$ cat src/rtl/io_pkg.sv
// io_pkg: register map, response codes and STATUS layout shared by the AXI-Lite byte I/O responder.
package io_pkg;
  localparam logic [3:0] ADDR_RX_DATA = 4'h0;
  localparam logic [3:0] ADDR_TX_DATA = 4'h4;
  localparam logic [3:0] ADDR_STATUS  = 4'h8;
  localparam logic [3:0] ADDR_RSVD    = 4'hC;
  localparam logic [1:0] RESP_OKAY   = 2'b00;
  localparam logic [1:0] RESP_SLVERR = 2'b10;
  localparam int STAT_RX_NE    = 0;
  localparam int STAT_TX_FULL  = 1;
  localparam int STAT_TX_EMPTY = 2;
  typedef enum logic [1:0] {
    REG_RX     = ADDR_RX_DATA[3:2],
    REG_TX     = ADDR_TX_DATA[3:2],
    REG_STATUS = ADDR_STATUS[3:2],
    REG_RSVD   = ADDR_RSVD[3:2]
  } reg_e;
  function automatic logic [31:0] status_word(input logic rx_empty, input logic tx_full, input logic tx_empty);
    logic [31:0] s;
    s = '0;
    s[STAT_RX_NE] = ~rx_empty;
    s[STAT_TX_FULL] = tx_full;
    s[STAT_TX_EMPTY] = tx_empty;
    return s;
  endfunction
endpackage

$ cat src/rtl/io_fifo.sv
// io_fifo: synchronous FIFO with wrap-bit pointers; push/pop are ignored when full/empty.
module io_fifo #(
  parameter int W = 8,
  parameter int DEPTH = 8
) (
  input  logic         clk,
  input  logic         rst,
  input  logic         push,
  input  logic [W-1:0] din,
  input  logic         pop,
  output logic         full,
  output logic         empty,
  output logic [W-1:0] head
);
  localparam int AW = $clog2(DEPTH);
  logic [AW:0] wp, rp;
  logic [W-1:0] mem [DEPTH];
  logic do_push, do_pop;
  assign empty = wp == rp;
  assign full = (wp[AW] != rp[AW]) && (wp[AW-1:0] == rp[AW-1:0]);
  assign head = mem[rp[AW-1:0]];
  assign do_push = push & ~full;
  assign do_pop = pop & ~empty;
  always_ff @(posedge clk) begin
    if (rst) begin
      wp <= '0;
      rp <= '0;
    end else begin
      if (do_push) wp <= wp + 1'b1;
      if (do_pop) rp <= rp + 1'b1;
    end
  end
  always_ff @(posedge clk)
    if (do_push) mem[wp[AW-1:0]] <= din;
endmodule

$ cat src/rtl/io_axil_responder.sv
// io_axil_responder: AXI4-Lite slave bridging a byte-wide RX source and TX sink through two FIFOs.
module io_axil_responder
  import io_pkg::*;
#(
  parameter int DEPTH = 8
) (
  input  logic        CLK,
  input  logic        RST,
  input  logic [3:0]  S_AXI_AWADDR,
  input  logic        S_AXI_AWVALID,
  output logic        S_AXI_AWREADY,
  input  logic [31:0] S_AXI_WDATA,
  input  logic [3:0]  S_AXI_WSTB,
  input  logic        S_AXI_WVALID,
  output logic        S_AXI_WREADY,
  output logic [1:0]  S_AXI_BRESP,
  output logic        S_AXI_BVALID,
  input  logic        S_AXI_BREADY,
  input  logic [3:0]  S_AXI_ARADDR,
  input  logic        S_AXI_ARVALID,
  output logic        S_AXI_ARREADY,
  output logic [31:0] S_AXI_RDATA,
  output logic [1:0]  S_AXI_RRESP,
  output logic        S_AXI_RVALID,
  input  logic        S_AXI_RREADY,
  input  logic [7:0]  IN_DATA,
  input  logic        IN_VALID,
  output logic        IN_READY,
  output logic [7:0]  OUT_DATA,
  output logic        OUT_VALID,
  input  logic        OUT_READY
);
  logic aw_held, w_held, bvalid, rvalid;
  reg_e aw_sel, ar_sel;
  logic [7:0] w_byte, rx_head, tx_head;
  logic [1:0] bresp, rresp, wr_resp, rd_resp;
  logic [31:0] rdata, rd_word;
  logic rx_full, rx_empty, tx_full, tx_empty;
  logic wr_exec, ar_hs, tx_push, rx_pop;
  logic unused_bits;
  assign unused_bits = ^{S_AXI_WSTB, S_AXI_WDATA[31:8], S_AXI_AWADDR[1:0], S_AXI_ARADDR[1:0]};
  assign S_AXI_AWREADY = ~aw_held;
  assign S_AXI_WREADY = ~w_held;
  assign S_AXI_ARREADY = ~rvalid;
  assign S_AXI_BVALID = bvalid;
  assign S_AXI_BRESP = bresp;
  assign S_AXI_RVALID = rvalid;
  assign S_AXI_RRESP = rresp;
  assign S_AXI_RDATA = rdata;
  assign IN_READY = ~rx_full;
  assign OUT_VALID = ~tx_empty;
  assign OUT_DATA = tx_head;
  always_comb begin
    ar_sel = reg_e'(S_AXI_ARADDR[3:2]);
    wr_exec = aw_held & w_held & ~bvalid;
    tx_push = wr_exec & (aw_sel == REG_TX) & ~tx_full;
    wr_resp = (aw_sel == REG_TX && !tx_full) ? RESP_OKAY : RESP_SLVERR;
    ar_hs = S_AXI_ARVALID & ~rvalid;
    rx_pop = ar_hs & (ar_sel == REG_RX) & ~rx_empty;
    rd_resp = (ar_sel == REG_STATUS || (ar_sel == REG_RX && !rx_empty)) ? RESP_OKAY : RESP_SLVERR;
    rd_word = (ar_sel == REG_STATUS) ? status_word(rx_empty, tx_full, tx_empty)
            : (ar_sel == REG_RX && !rx_empty) ? {24'b0, rx_head} : 32'b0;
  end
  // Each latch fills on its own handshake and empties only when the write executes.
  always_ff @(posedge CLK) begin
    if (RST) begin
      aw_held <= 1'b0;
      w_held <= 1'b0;
      aw_sel <= REG_RX;
      w_byte <= '0;
    end else if (wr_exec) begin
      aw_held <= 1'b0;
      w_held <= 1'b0;
    end else begin
      if (S_AXI_AWVALID && !aw_held) begin
        aw_held <= 1'b1;
        aw_sel <= reg_e'(S_AXI_AWADDR[3:2]);
      end
      if (S_AXI_WVALID && !w_held) begin
        w_held <= 1'b1;
        w_byte <= S_AXI_WDATA[7:0];
      end
    end
  end
  always_ff @(posedge CLK) begin
    if (RST) begin
      bvalid <= 1'b0;
      bresp <= RESP_OKAY;
    end else if (wr_exec) begin
      bvalid <= 1'b1;
      bresp <= wr_resp;
    end else if (S_AXI_BREADY) begin
      bvalid <= 1'b0;
    end
  end
  always_ff @(posedge CLK) begin
    if (RST) begin
      rvalid <= 1'b0;
      rresp <= RESP_OKAY;
      rdata <= '0;
    end else if (ar_hs) begin
      rvalid <= 1'b1;
      rresp <= rd_resp;
      rdata <= rd_word;
    end else if (S_AXI_RREADY) begin
      rvalid <= 1'b0;
    end
  end
  io_fifo #(.W(8), .DEPTH(DEPTH)) u_rx (
    .clk(CLK), .rst(RST), .push(IN_VALID), .din(IN_DATA), .pop(rx_pop),
    .full(rx_full), .empty(rx_empty), .head(rx_head)
  );
  io_fifo #(.W(8), .DEPTH(DEPTH)) u_tx (
    .clk(CLK), .rst(RST), .push(tx_push), .din(w_byte), .pop(OUT_READY),
    .full(tx_full), .empty(tx_empty), .head(tx_head)
  );
endmodule

$ cat config.mk
export PLATFORM = asap7
export DESIGN_NAME = io_axil_responder
export DESIGN_NICKNAME = d
export VERILOG_FILES = /design/src/rtl/io_pkg.sv /design/src/rtl/io_fifo.sv /design/src/rtl/io_axil_responder.sv
export SDC_FILE = /design/constraint.sdc
export NUM_CORES = 1
export LEC_CHECK = 0
export CAP_MARGIN = 10
export CELL_PAD_IN_SITES_DETAIL_PLACEMENT = 0
export CELL_PAD_IN_SITES_GLOBAL_PLACEMENT = 1
export CORE_UTILIZATION = 45
export CORNER = WC
export DETAILED_ROUTE_END_ITERATION = 16
export DONT_BUFFER_PORTS = 1
export MAX_ROUTING_LAYER = M5
export PLACE_DENSITY = 0.86
export SKIP_CTS_REPAIR_TIMING = 1
export SLEW_MARGIN = 10
export SYNTH_ARGS = -nofsm -noshare
export SYNTH_HDL_FRONTEND = slang
export SYNTH_SLANG_ARGS = --single-unit
$ cat constraint.sdc
# times in ps, capacitances in fF
create_clock -name CLK -period 435 [get_ports CLK]
set_clock_uncertainty 15 [all_clocks]
set_input_delay 43.5 -clock CLK [delete_from_list [all_inputs] [get_ports CLK]]
set_output_delay 43.5 -clock CLK [all_outputs]
set_load 0.5 [all_outputs]
==> out/qor.csv, run 1 <==
metric;value;unit
p_leak;1870;nW
fin_crit;507;ps
hpwl;1.49;mm
crit_required;377;ps
setup_viol;18;
status;finished with violations;
synth_top_area_cell;DFFHQNx1;
clk_pin_slew_worst_paths;31;ps
rsz0062_at_grt;true;
io_buffers;0;
drtIter0Drc;193;
die-area;340;um^2
p_sw_share;28.6;%
synth_top_area_share;41.8;%
clock_latency;130;ps
drive_above_1_share;40.8;%
core-area;265;um^2
criticalPathCategory;reg2out;
whs_path_depth;5;
clock_power_share;33.8;%
drc;0;
ys_seq_area_share;41.8;%
seqPwrFrac;48.8;%
slew_violations;0;
yosysUniqueCellTypes;33;
hold_class;in2reg;
clock_sinks;174;
start_util;45.8;%
holdPathEnd;S_AXI_RDATA[0];
ys_ff_latch;174;
detail-route-antenna-nets;0;
viasPerCell;6.76;
grt_max_degree;33;
chipHeight;18.4;um
die_w;18.4;um
path_common_cell;BUFx3;
crit_chain;BUFx3, BUFx3, NAND2x1, OA211x2, OR3x1, OA21x2;
maxCapViolCount;0;
fin_crit_sh;117;%
maxSlewHeadroom;47.9;%
dr.pass1.iters;4;
worst_r2r_endpoint;u_tx.mem[5][3];
htree_num_levels;4;
internal_power;718;uW
cts_tree;done;
r2r-start;u_tx.wp[0];
holdCritStartpoint;S_AXI_ARADDR[2];
grtUsageTotal;10.1;%
grt_pass1_vias;6959;
n_antenna_cell;0;
wl_per_cell;2.05;um
nNetsFinal;1133;
worst_pin_slew;167;ps
io-pin-count;112;
ys_warn_count;1;
worst_slack;-71.8;ps
post-route-cell-area;143;um^2
synth_flop_cell;DFFHQNx1;
power_density;7060;nW/um^2
place_area;123;um^2
arrival;448;ps
cp_slowest_cell;DFFHQNx2;
p_comb_share;17.4;%
fmax;1.97;GHz
cts_made_buffers;17;
placed_cells;1043;
syn_area;121;um^2
ir_worst_vdd;0.00471;V
cts_root_buffer;BUFx4;
grt_pass1_wl;3.41;mm
endpoint_kind;output port;
gp_congestion;0.573;
synthCells;946;
synth_area_leaders;DFFHQNx1 42%, NAND2x1 7.1%, OA211x2 6.3%;
worstSetupStartpointType;flop;
cts_buffer_depth;2;
reg2reg_slack;-12;ps
num_rows;60;
syn_to_final_growth;17.5;%
cp_max_fo;6;
avgSynthCellArea;0.128;um^2
gr-total-overflow;0;
finalNonFillerCells;1205;
violations;setup timing;
reg2reg_depth;6;
max_stage_delay;110;ps
wirelength;2.47;mm
fin_tns_setup;-656;ps
ys_async_sr_fraction;0;%
dr_total_vias;8146;
p_sw;288;uW
hold_viol_final;0;
layer usage:
metal | track usage, % | up-vias | wire length (um)
M7 | - | - | 0
M6 | - | 0 | 0
M5 | 2.12 | 0 | 65
M4 | 2.70 | 74 | 184
M3 | 15.5 | 367 | 1240
M2 | 17.7 | 4373 | 980
M1 | - | 3332 | -
worst max-delay path: cells and delay by family, from the launching register on:
kind	cells	cell delay (ps)
buf+inv	2	65
flops	1	110
simple gates	2	56
compound gates	2	87
synthesized netlist by cell type (all sizes together), types with 13 or more instances:
cell and instances:
AND2 63, AND4 13, AO21 78, AOI21 42, BUF 101, DFFHQN 174, INV 91, NAND2 98
NOR2 75, OA21 41, OA211 66, OR3 24, XNOR2 14
logic make-up (layout without fill, tap and decap cells):
group | after synthesis | count (layout) | synth area share [%]
AO/OA/AOI/OAI | 243 | 243 | 21.2
XOR/XNOR | 22 | 22 | 2.95
buffers and inverters | 192 | 301 | 10.2
flip-flops | 174 | 174 | 41.8
other | 1 | 26 | 0.0360
AND/OR/NAND/NOR | 314 | 319 | 23.9
metrics by stage:
stage / util, % / worst slack, ps / hold WS (ps) / power (mW)
floorplan: - / -8.80 / 41.2 / 0.651
global placement: 46.3 / -6.41 / 24.7 / 0.657
detailed placement: 46.3 / -13.0 / 25.5 / 0.659
CTS: 49.4 / -86.7 / -114 / 0.989
global route: 53.9 / -88.8 / 1.32 / 1.03
finish: 53.9 / -71.8 / 4.22 / 1.01
sequential cells by signal, indices dropped and copies added, names as in the netlist, 2 cells and up, named ones only:
| signal | count |
|---|---|
| u_tx.mem | 64 |
| u_rx.mem | 64 |
| u_tx.rp | 4 |
| S_AXI_RDATA | 8 |
| u_rx.rp | 4 |
| u_tx.wp | 4 |
| u_rx.wp | 4 |
| w_byte | 8 |
| aw_sel | 2 |
area by class of cell:
class,count,area (um^2)
Fill cell,1266,122
Multi-Input combinational cell,584,60.5
Sequential cell,174,50.8
Timing Repair Buffer,178,14.6
Clock inverter,15,4.80
Inverter,91,4.04
Tap cell,120,3.50
Clock buffer,17,3.37
Tie cell,26,1.14
power by group through the flow:
| stage | sequential [mW] | clock [mW] | combinational (mW) |
|---|---|---|---|
| after global routing | 0.495 | 0.356 | 0.184 |
| after global placement | 0.506 | 0 | 0.151 |
| after detailed placement | 0.506 | 0 | 0.153 |
| after CTS | 0.492 | 0.343 | 0.154 |
| final | 0.492 | 0.341 | 0.175 |
| after floorplan | 0.499 | 0 | 0.152 |
layout by cell type, fill, tap and decap left out, drive strengths merged, types with 13 or more instances in the layout:
master   netlist  layout
AOI21         42      42
INV           91      93
AO21          78      78
BUF          101     195
AND4          13      13
AND2          63      63
NOR2          75      75
AND5           9      13
DFFHQN       174     174
TIELO          1      26
OA211         66      66
CKINVDC        0      13
OA21          41      41
OR3           24      24
XNOR2         14      14
NAND2         98      98
how the worst max path moves through the flow:
stage,start,to
floorplan,u_rx.wp[2],u_rx.mem[1][5]
global placement,u_tx.wp[0],u_tx.mem[6][4]
detailed placement,u_tx.wp[2],u_tx.mem[6][0]
CTS,flop,OUT_DATA[0]
global route,flop,OUT_DATA[1]
finish,flop,OUT_DATA[7]
Note: power is estimated with default switching activity, not from simulation.
==> run 2, diff against run 1 <==
--- a/config.mk
+++ b/config.mk
@@ -14,6 +14,7 @@
 export DONT_BUFFER_PORTS = 1
 export MAX_ROUTING_LAYER = M5
 export PLACE_DENSITY = 0.86
+export SETUP_SLACK_MARGIN = 2.0
 export SKIP_CTS_REPAIR_TIMING = 1
 export SLEW_MARGIN = 10
 export SYNTH_ARGS = -nofsm -noshare
==> run 2 against run 1 <==
  * The run still ends with setup timing unresolved
  * Die area unchanged
  * First-iteration DRC count down 12%
  * Combinational power about the same
  * Worst hold slack better by 4.0 ps
  * Via count up 2.6%
  * Utilization up 0.90 points
  * Global-route usage up 0.15 points
  * Sequential cell count unchanged
  * Critical path depth down 1
  * Largest cell class unchanged
  * Largest power group unchanged
==> out/qor.csv, run 2 (synthesis gave the netlist of run 1 again) <==
metric;value;unit
status;finished with violations;
violations;setup timing;
hpwl;1.49;mm
grt_pass1_wl;3.43;mm
maxCapViolCount;0;
r2r-start;u_rx.rp[3];
hold_slack;8.26;ps
ir_worst_vdd;0.00426;V
gr-total-overflow;0;
holdPathEnd;S_AXI_RDATA[1];
maxSlewHeadroom;51.4;%
cts_buffer_depth;2;
cts_root_buffer;BUFx4;
worst_r2r_endpoint;u_rx.mem[2][0];
cp_max_fo;14;
m4_length;229;um
syn_to_final_growth;19.5;%
n_antenna_cell;0;
grt_pass1_vias;6902;
num_rows;60;
p_leak;1950;nW
die_w;18.4;um
wl_m2;1.01;mm
die-area;340;um^2
wl_per_cell;2.10;um
wl_m3;1.25;mm
detail-route-antenna-nets;0;
nFillCells;1254;
clock_sinks;174;
gp_congestion;0.600;
power_density;6980;nW/um^2
htree_num_levels;4;
chipHeight;18.4;um
grt_max_degree;34;
reg2reg_slack;2;ps
clk_pin_slew_worst_paths;29;ps
slew_violations;0;
start_util;45.8;%
whs_path_depth;5;
fin_crit_sh;115;%
clock_latency;130;ps
drive_above_1_share;42.7;%
hold_viol_final;0;
cts_tree;done;
fin_crit;500;ps
io_buffers;0;
placed_cells;1047;
worst_pin_slew;156;ps
dr.pass1.iters;4;
cts_made_buffers;17;
fmax;2.00;GHz
criticalPathCategory;reg2out;
grtUsageTotal;10.3;%
drtIter0Drc;170;
core-area;265;um^2
finalNonFillerCells;1216;
final_cell_mix;171 x DFFHQNx1, 151 x BUFx2, 91 x NAND2x1, 88 x INVx1;
io-pin-count;112;
holdCritStartpoint;S_AXI_ARADDR[2];
reg2reg_depth;6;
crit_required;377;ps
hold_class;in2reg;
viasPerCell;6.87;
wirelength;2.55;mm
drc;0;
final_common_cell;DFFHQNx1;
endpoint_kind;output port;
rsz0062_at_grt;true;
dr_total_vias;8356;
arrival;441;ps
worst_slack;-64.8;ps
setup_viol;10;
nNetsFinal;1144;
worstSetupStartpointType;flop;
## run 2: changes by cell type in the layout (fill, tap and decap cells not counted), sizes merged
cell | before | now
BUF | 195 | 205
CKINVDC | 13 | 11
INV | 93 | 96
## run 2: worst max-delay path, cell delays in order, from the launching register on
cell      delay, ps
DFFHQNx2        105
BUFx6f           42
BUFx12f          32
OA211x2          49
OR3x1            49
OA21x2           32
## run 2: worst max path at each step
stage,from,slack (ps),cells after the start,endpoint
2_1_floorplan,u_rx.rp[3],-4,7,u_rx.mem[1][5]
3_3_place_gp,u_rx.rp[3],-0.6,5,u_rx.mem[1][7]
3_5_place_dp,u_rx.rp[3],-4,5,u_rx.mem[1][5]
4_1_cts,flop,-90,5,OUT_DATA[1]
5_1_grt,flop,-73,5,OUT_DATA[0]
6_report,flop,-65,5,OUT_DATA[0]
## run 2: report_power, final
part	internal, mW	total (mW)	switching [mW]
combinational	0.111	0.178	0.0658
sequential	0.453	0.494	0.0405
clock	0.157	0.341	0.184
## run 2: routing by layer
metal	GRT usage (%)	up-vias	share of wire (%)
M3	15.2	447	49
M6	-	0	0
M5	2.51	0	2.5
M4	2.63	76	9.0
M2	18.4	4480	40
M7	-	-	0
M1	-	3353	-
## run 2: stage by stage
step	TNS [ps]	power [mW]	setup WS [ps]	instance area (um^2)	util [%]
after floorplan	-11.4	0.652	-3.84	124	-
after global placement	-0.846	0.658	-0.595	123	46.5
after detailed placement	-22.2	0.660	-4.29	123	46.5
after CTS	-915	0.989	-89.8	131	49.4
after global routing	-664	1.04	-73.0	145	54.7
final	-509	1.01	-64.8	145	54.7
## run 2: final cells by class
class                           count  area [um^2]  share of cell area, %
Tap cell                          120         3.50                   2.41
Timing Repair inverter              1       0.0437                 0.0301
Multi-Input combinational cell    584         61.2                   42.2
Clock buffer                       17         3.37                   2.32
Timing Repair Buffer              188         16.6                   11.5
Sequential cell                   174         50.8                   35.0
Clock inverter                     15         4.36                   3.00
Inverter                           91         4.05                   2.79
Tie cell                           26         1.14                  0.784
==> run 3, diff against run 2 <==
--- a/config.mk
+++ b/config.mk
@@ -13,7 +13,7 @@
 export DETAILED_ROUTE_END_ITERATION = 16
 export DONT_BUFFER_PORTS = 1
 export MAX_ROUTING_LAYER = M5
-export PLACE_DENSITY = 0.86
+export PLACE_DENSITY_LB_ADDON = 0.1
 export SETUP_SLACK_MARGIN = 2.0
 export SKIP_CTS_REPAIR_TIMING = 1
 export SLEW_MARGIN = 10
==> run 3 against run 2 <==
  * The run still ends with setup timing unresolved
  * Die area did not move
  * Sequential cell count unchanged
  * Utilization shrank 0.37 points
  * Via count about the same
  * Combinational power hardly changed
  * Critical path depth is 1 higher
  * Routed wire length increased by 2.5%
  * Count of clock-buffer cells in the layout is 4 higher
  * Worst setup slack improved by 4.9 ps
  * First-iteration DRC count decreased by 3.5%
  * Sequential share of layout area rose by 0.22 points
  * Critical endpoint is now OUT_DATA[1]
  * Highest routed layer unchanged
==> out/qor.csv, run 3 (synthesis gave the netlist of run 1 again) <==
metric;value;unit
p_leak;1960;nW
cp_max_fo;10;
num_rows;60;
p_total;1.02;mW
arrival;436;ps
hold_viol_final;0;
m4_length;135;um
dr.pass1.iters;4;
io_buffers;0;
cts_buffer_depth;2;
clock_latency;127;ps
slew_violations;0;
drc;0;
clk_pin_slew_worst_paths;29;ps
hpwl;1.62;mm
max_stage_delay;85;ps
dr_total_vias;8354;
ir_worst_vdd;0.00316;V
maxCapViolCount;0;
final_cell_mix;172 x DFFHQNx1, 145 x BUFx2, 88 x INVx1, 86 x NAND2x1;
io-pin-count;112;
wl_m2;980;um
status;finished with violations;
worst_slack;-59.8;ps
crit_required;377;ps
violations;setup timing;
fin_crit_sh;114;%
die_w;18.4;um
crit_chain;BUFx6f, BUFx12f, NAND2x1, OA211x2, OR3x1, OA21x2;
power_density;7080;nW/um^2
cts_made_buffers;17;
maxSlewHeadroom;36.4;%
final_common_cell;DFFHQNx1;
chipHeight;18.4;um
n_antenna_cell;0;
viasPerCell;6.90;
endpoint_kind;output port;
start_util;45.8;%
clock_sinks;174;
gr-total-overflow;0;
grt_pass1_wl;3.54;mm
grt_pass1_vias;7285;
gp_congestion;0.595;
detail-route-antenna-nets;0;
wirelength;2.62;mm
rsz0062_at_grt;true;
pre_cts_slack;-14.6;ps
worstSetupStartpointType;flop;
cp_slowest_cell;DFFHQNx2;
fin_crit;495;ps
drive_above_1_share;43.0;%
drtIter0Drc;164;
nNetsFinal;1138;
core-area;265;um^2
hold_class;in2reg;
fmax;2.02;GHz
htree_num_levels;4;
cts_tree;done;
wl_per_cell;2.16;um
criticalPathCategory;reg2out;
die-area;340;um^2
worst_pin_slew;204;ps
grtUsageTotal;10.5;%
syn_to_final_growth;18.7;%
setup_viol;13;
wl_m3;1.42;mm
grt_max_degree;51;
cts_root_buffer;BUFx4;
[run 3: changes by cell type in the layout (fill, tap and decap cells not counted), sizes merged]
cell     change
CKINVDC      -4
AND5         -1
INV          -1
[run 3: worst paths after layout]
check             slack, ps             end  depth (start not counted)            from
setup / recovery        -60     OUT_DATA[1]                          6            flop
hold / removal            5  u_rx.mem[5][5]                          4      IN_DATA[5]
setup reg to reg         -2  u_rx.mem[1][5]                          7      u_rx.wp[2]
hold reg to reg          62  u_tx.mem[6][4]                          1  u_tx.mem[6][4]
[run 3: metrics by stage]
step	hold slack (ps)	utilization, %	instance area, um^2	std cells	TNS [ps]
after global placement	24.6	46.3	123	1043	-54.7
after detailed placement	25.0	46.3	123	1043	-119
after global routing	0.766	54.4	144	1210	-769
after floorplan	41.2	-	124	971	-11.4
after CTS	-114	49.0	130	1075	-964
final	4.64	54.4	144	1210	-491
[run 3: worst max-delay path: cells and delay by family (launching register included)]
kind                   cells  cell delay [ps]
AOI/OAI and AO/OA          2               87
DFF                        1               85
and+or+nand+nor            2               61
buffers and inverters      2               74
[run 3: layer usage]
metal,vias to the layer above,global-route usage (%),share of wire [%]
M1,3337,-,-
M2,4584,16.3,37
M3,351,18.1,54
M4,82,2.02,5.2
M5,0,2.51,3.2
M6,0,-,0
M7,-,-,0
[run 3: power by group]
| group | switching, mW | internal [mW] |
|---|---|---|
| sequential | 0.0422 | 0.453 |
| combinational | 0.0655 | 0.112 |
| clock | 0.158 | 0.187 |
| total | 0.266 | 0.753 |
[run 3: cell type report]
| type | count | area, um^2 |
|---|---|---|
| fill | 1343 | 121 |
| multi-input combinational | 583 | 61.3 |
| sequential | 174 | 50.8 |
| timing repair buffer | 184 | 16.3 |
| clock buffer | 21 | 4.52 |
| inverter | 91 | 4.02 |
| tap | 120 | 3.50 |
| clock inverter | 11 | 2.67 |
| tie | 26 | 1.14 |
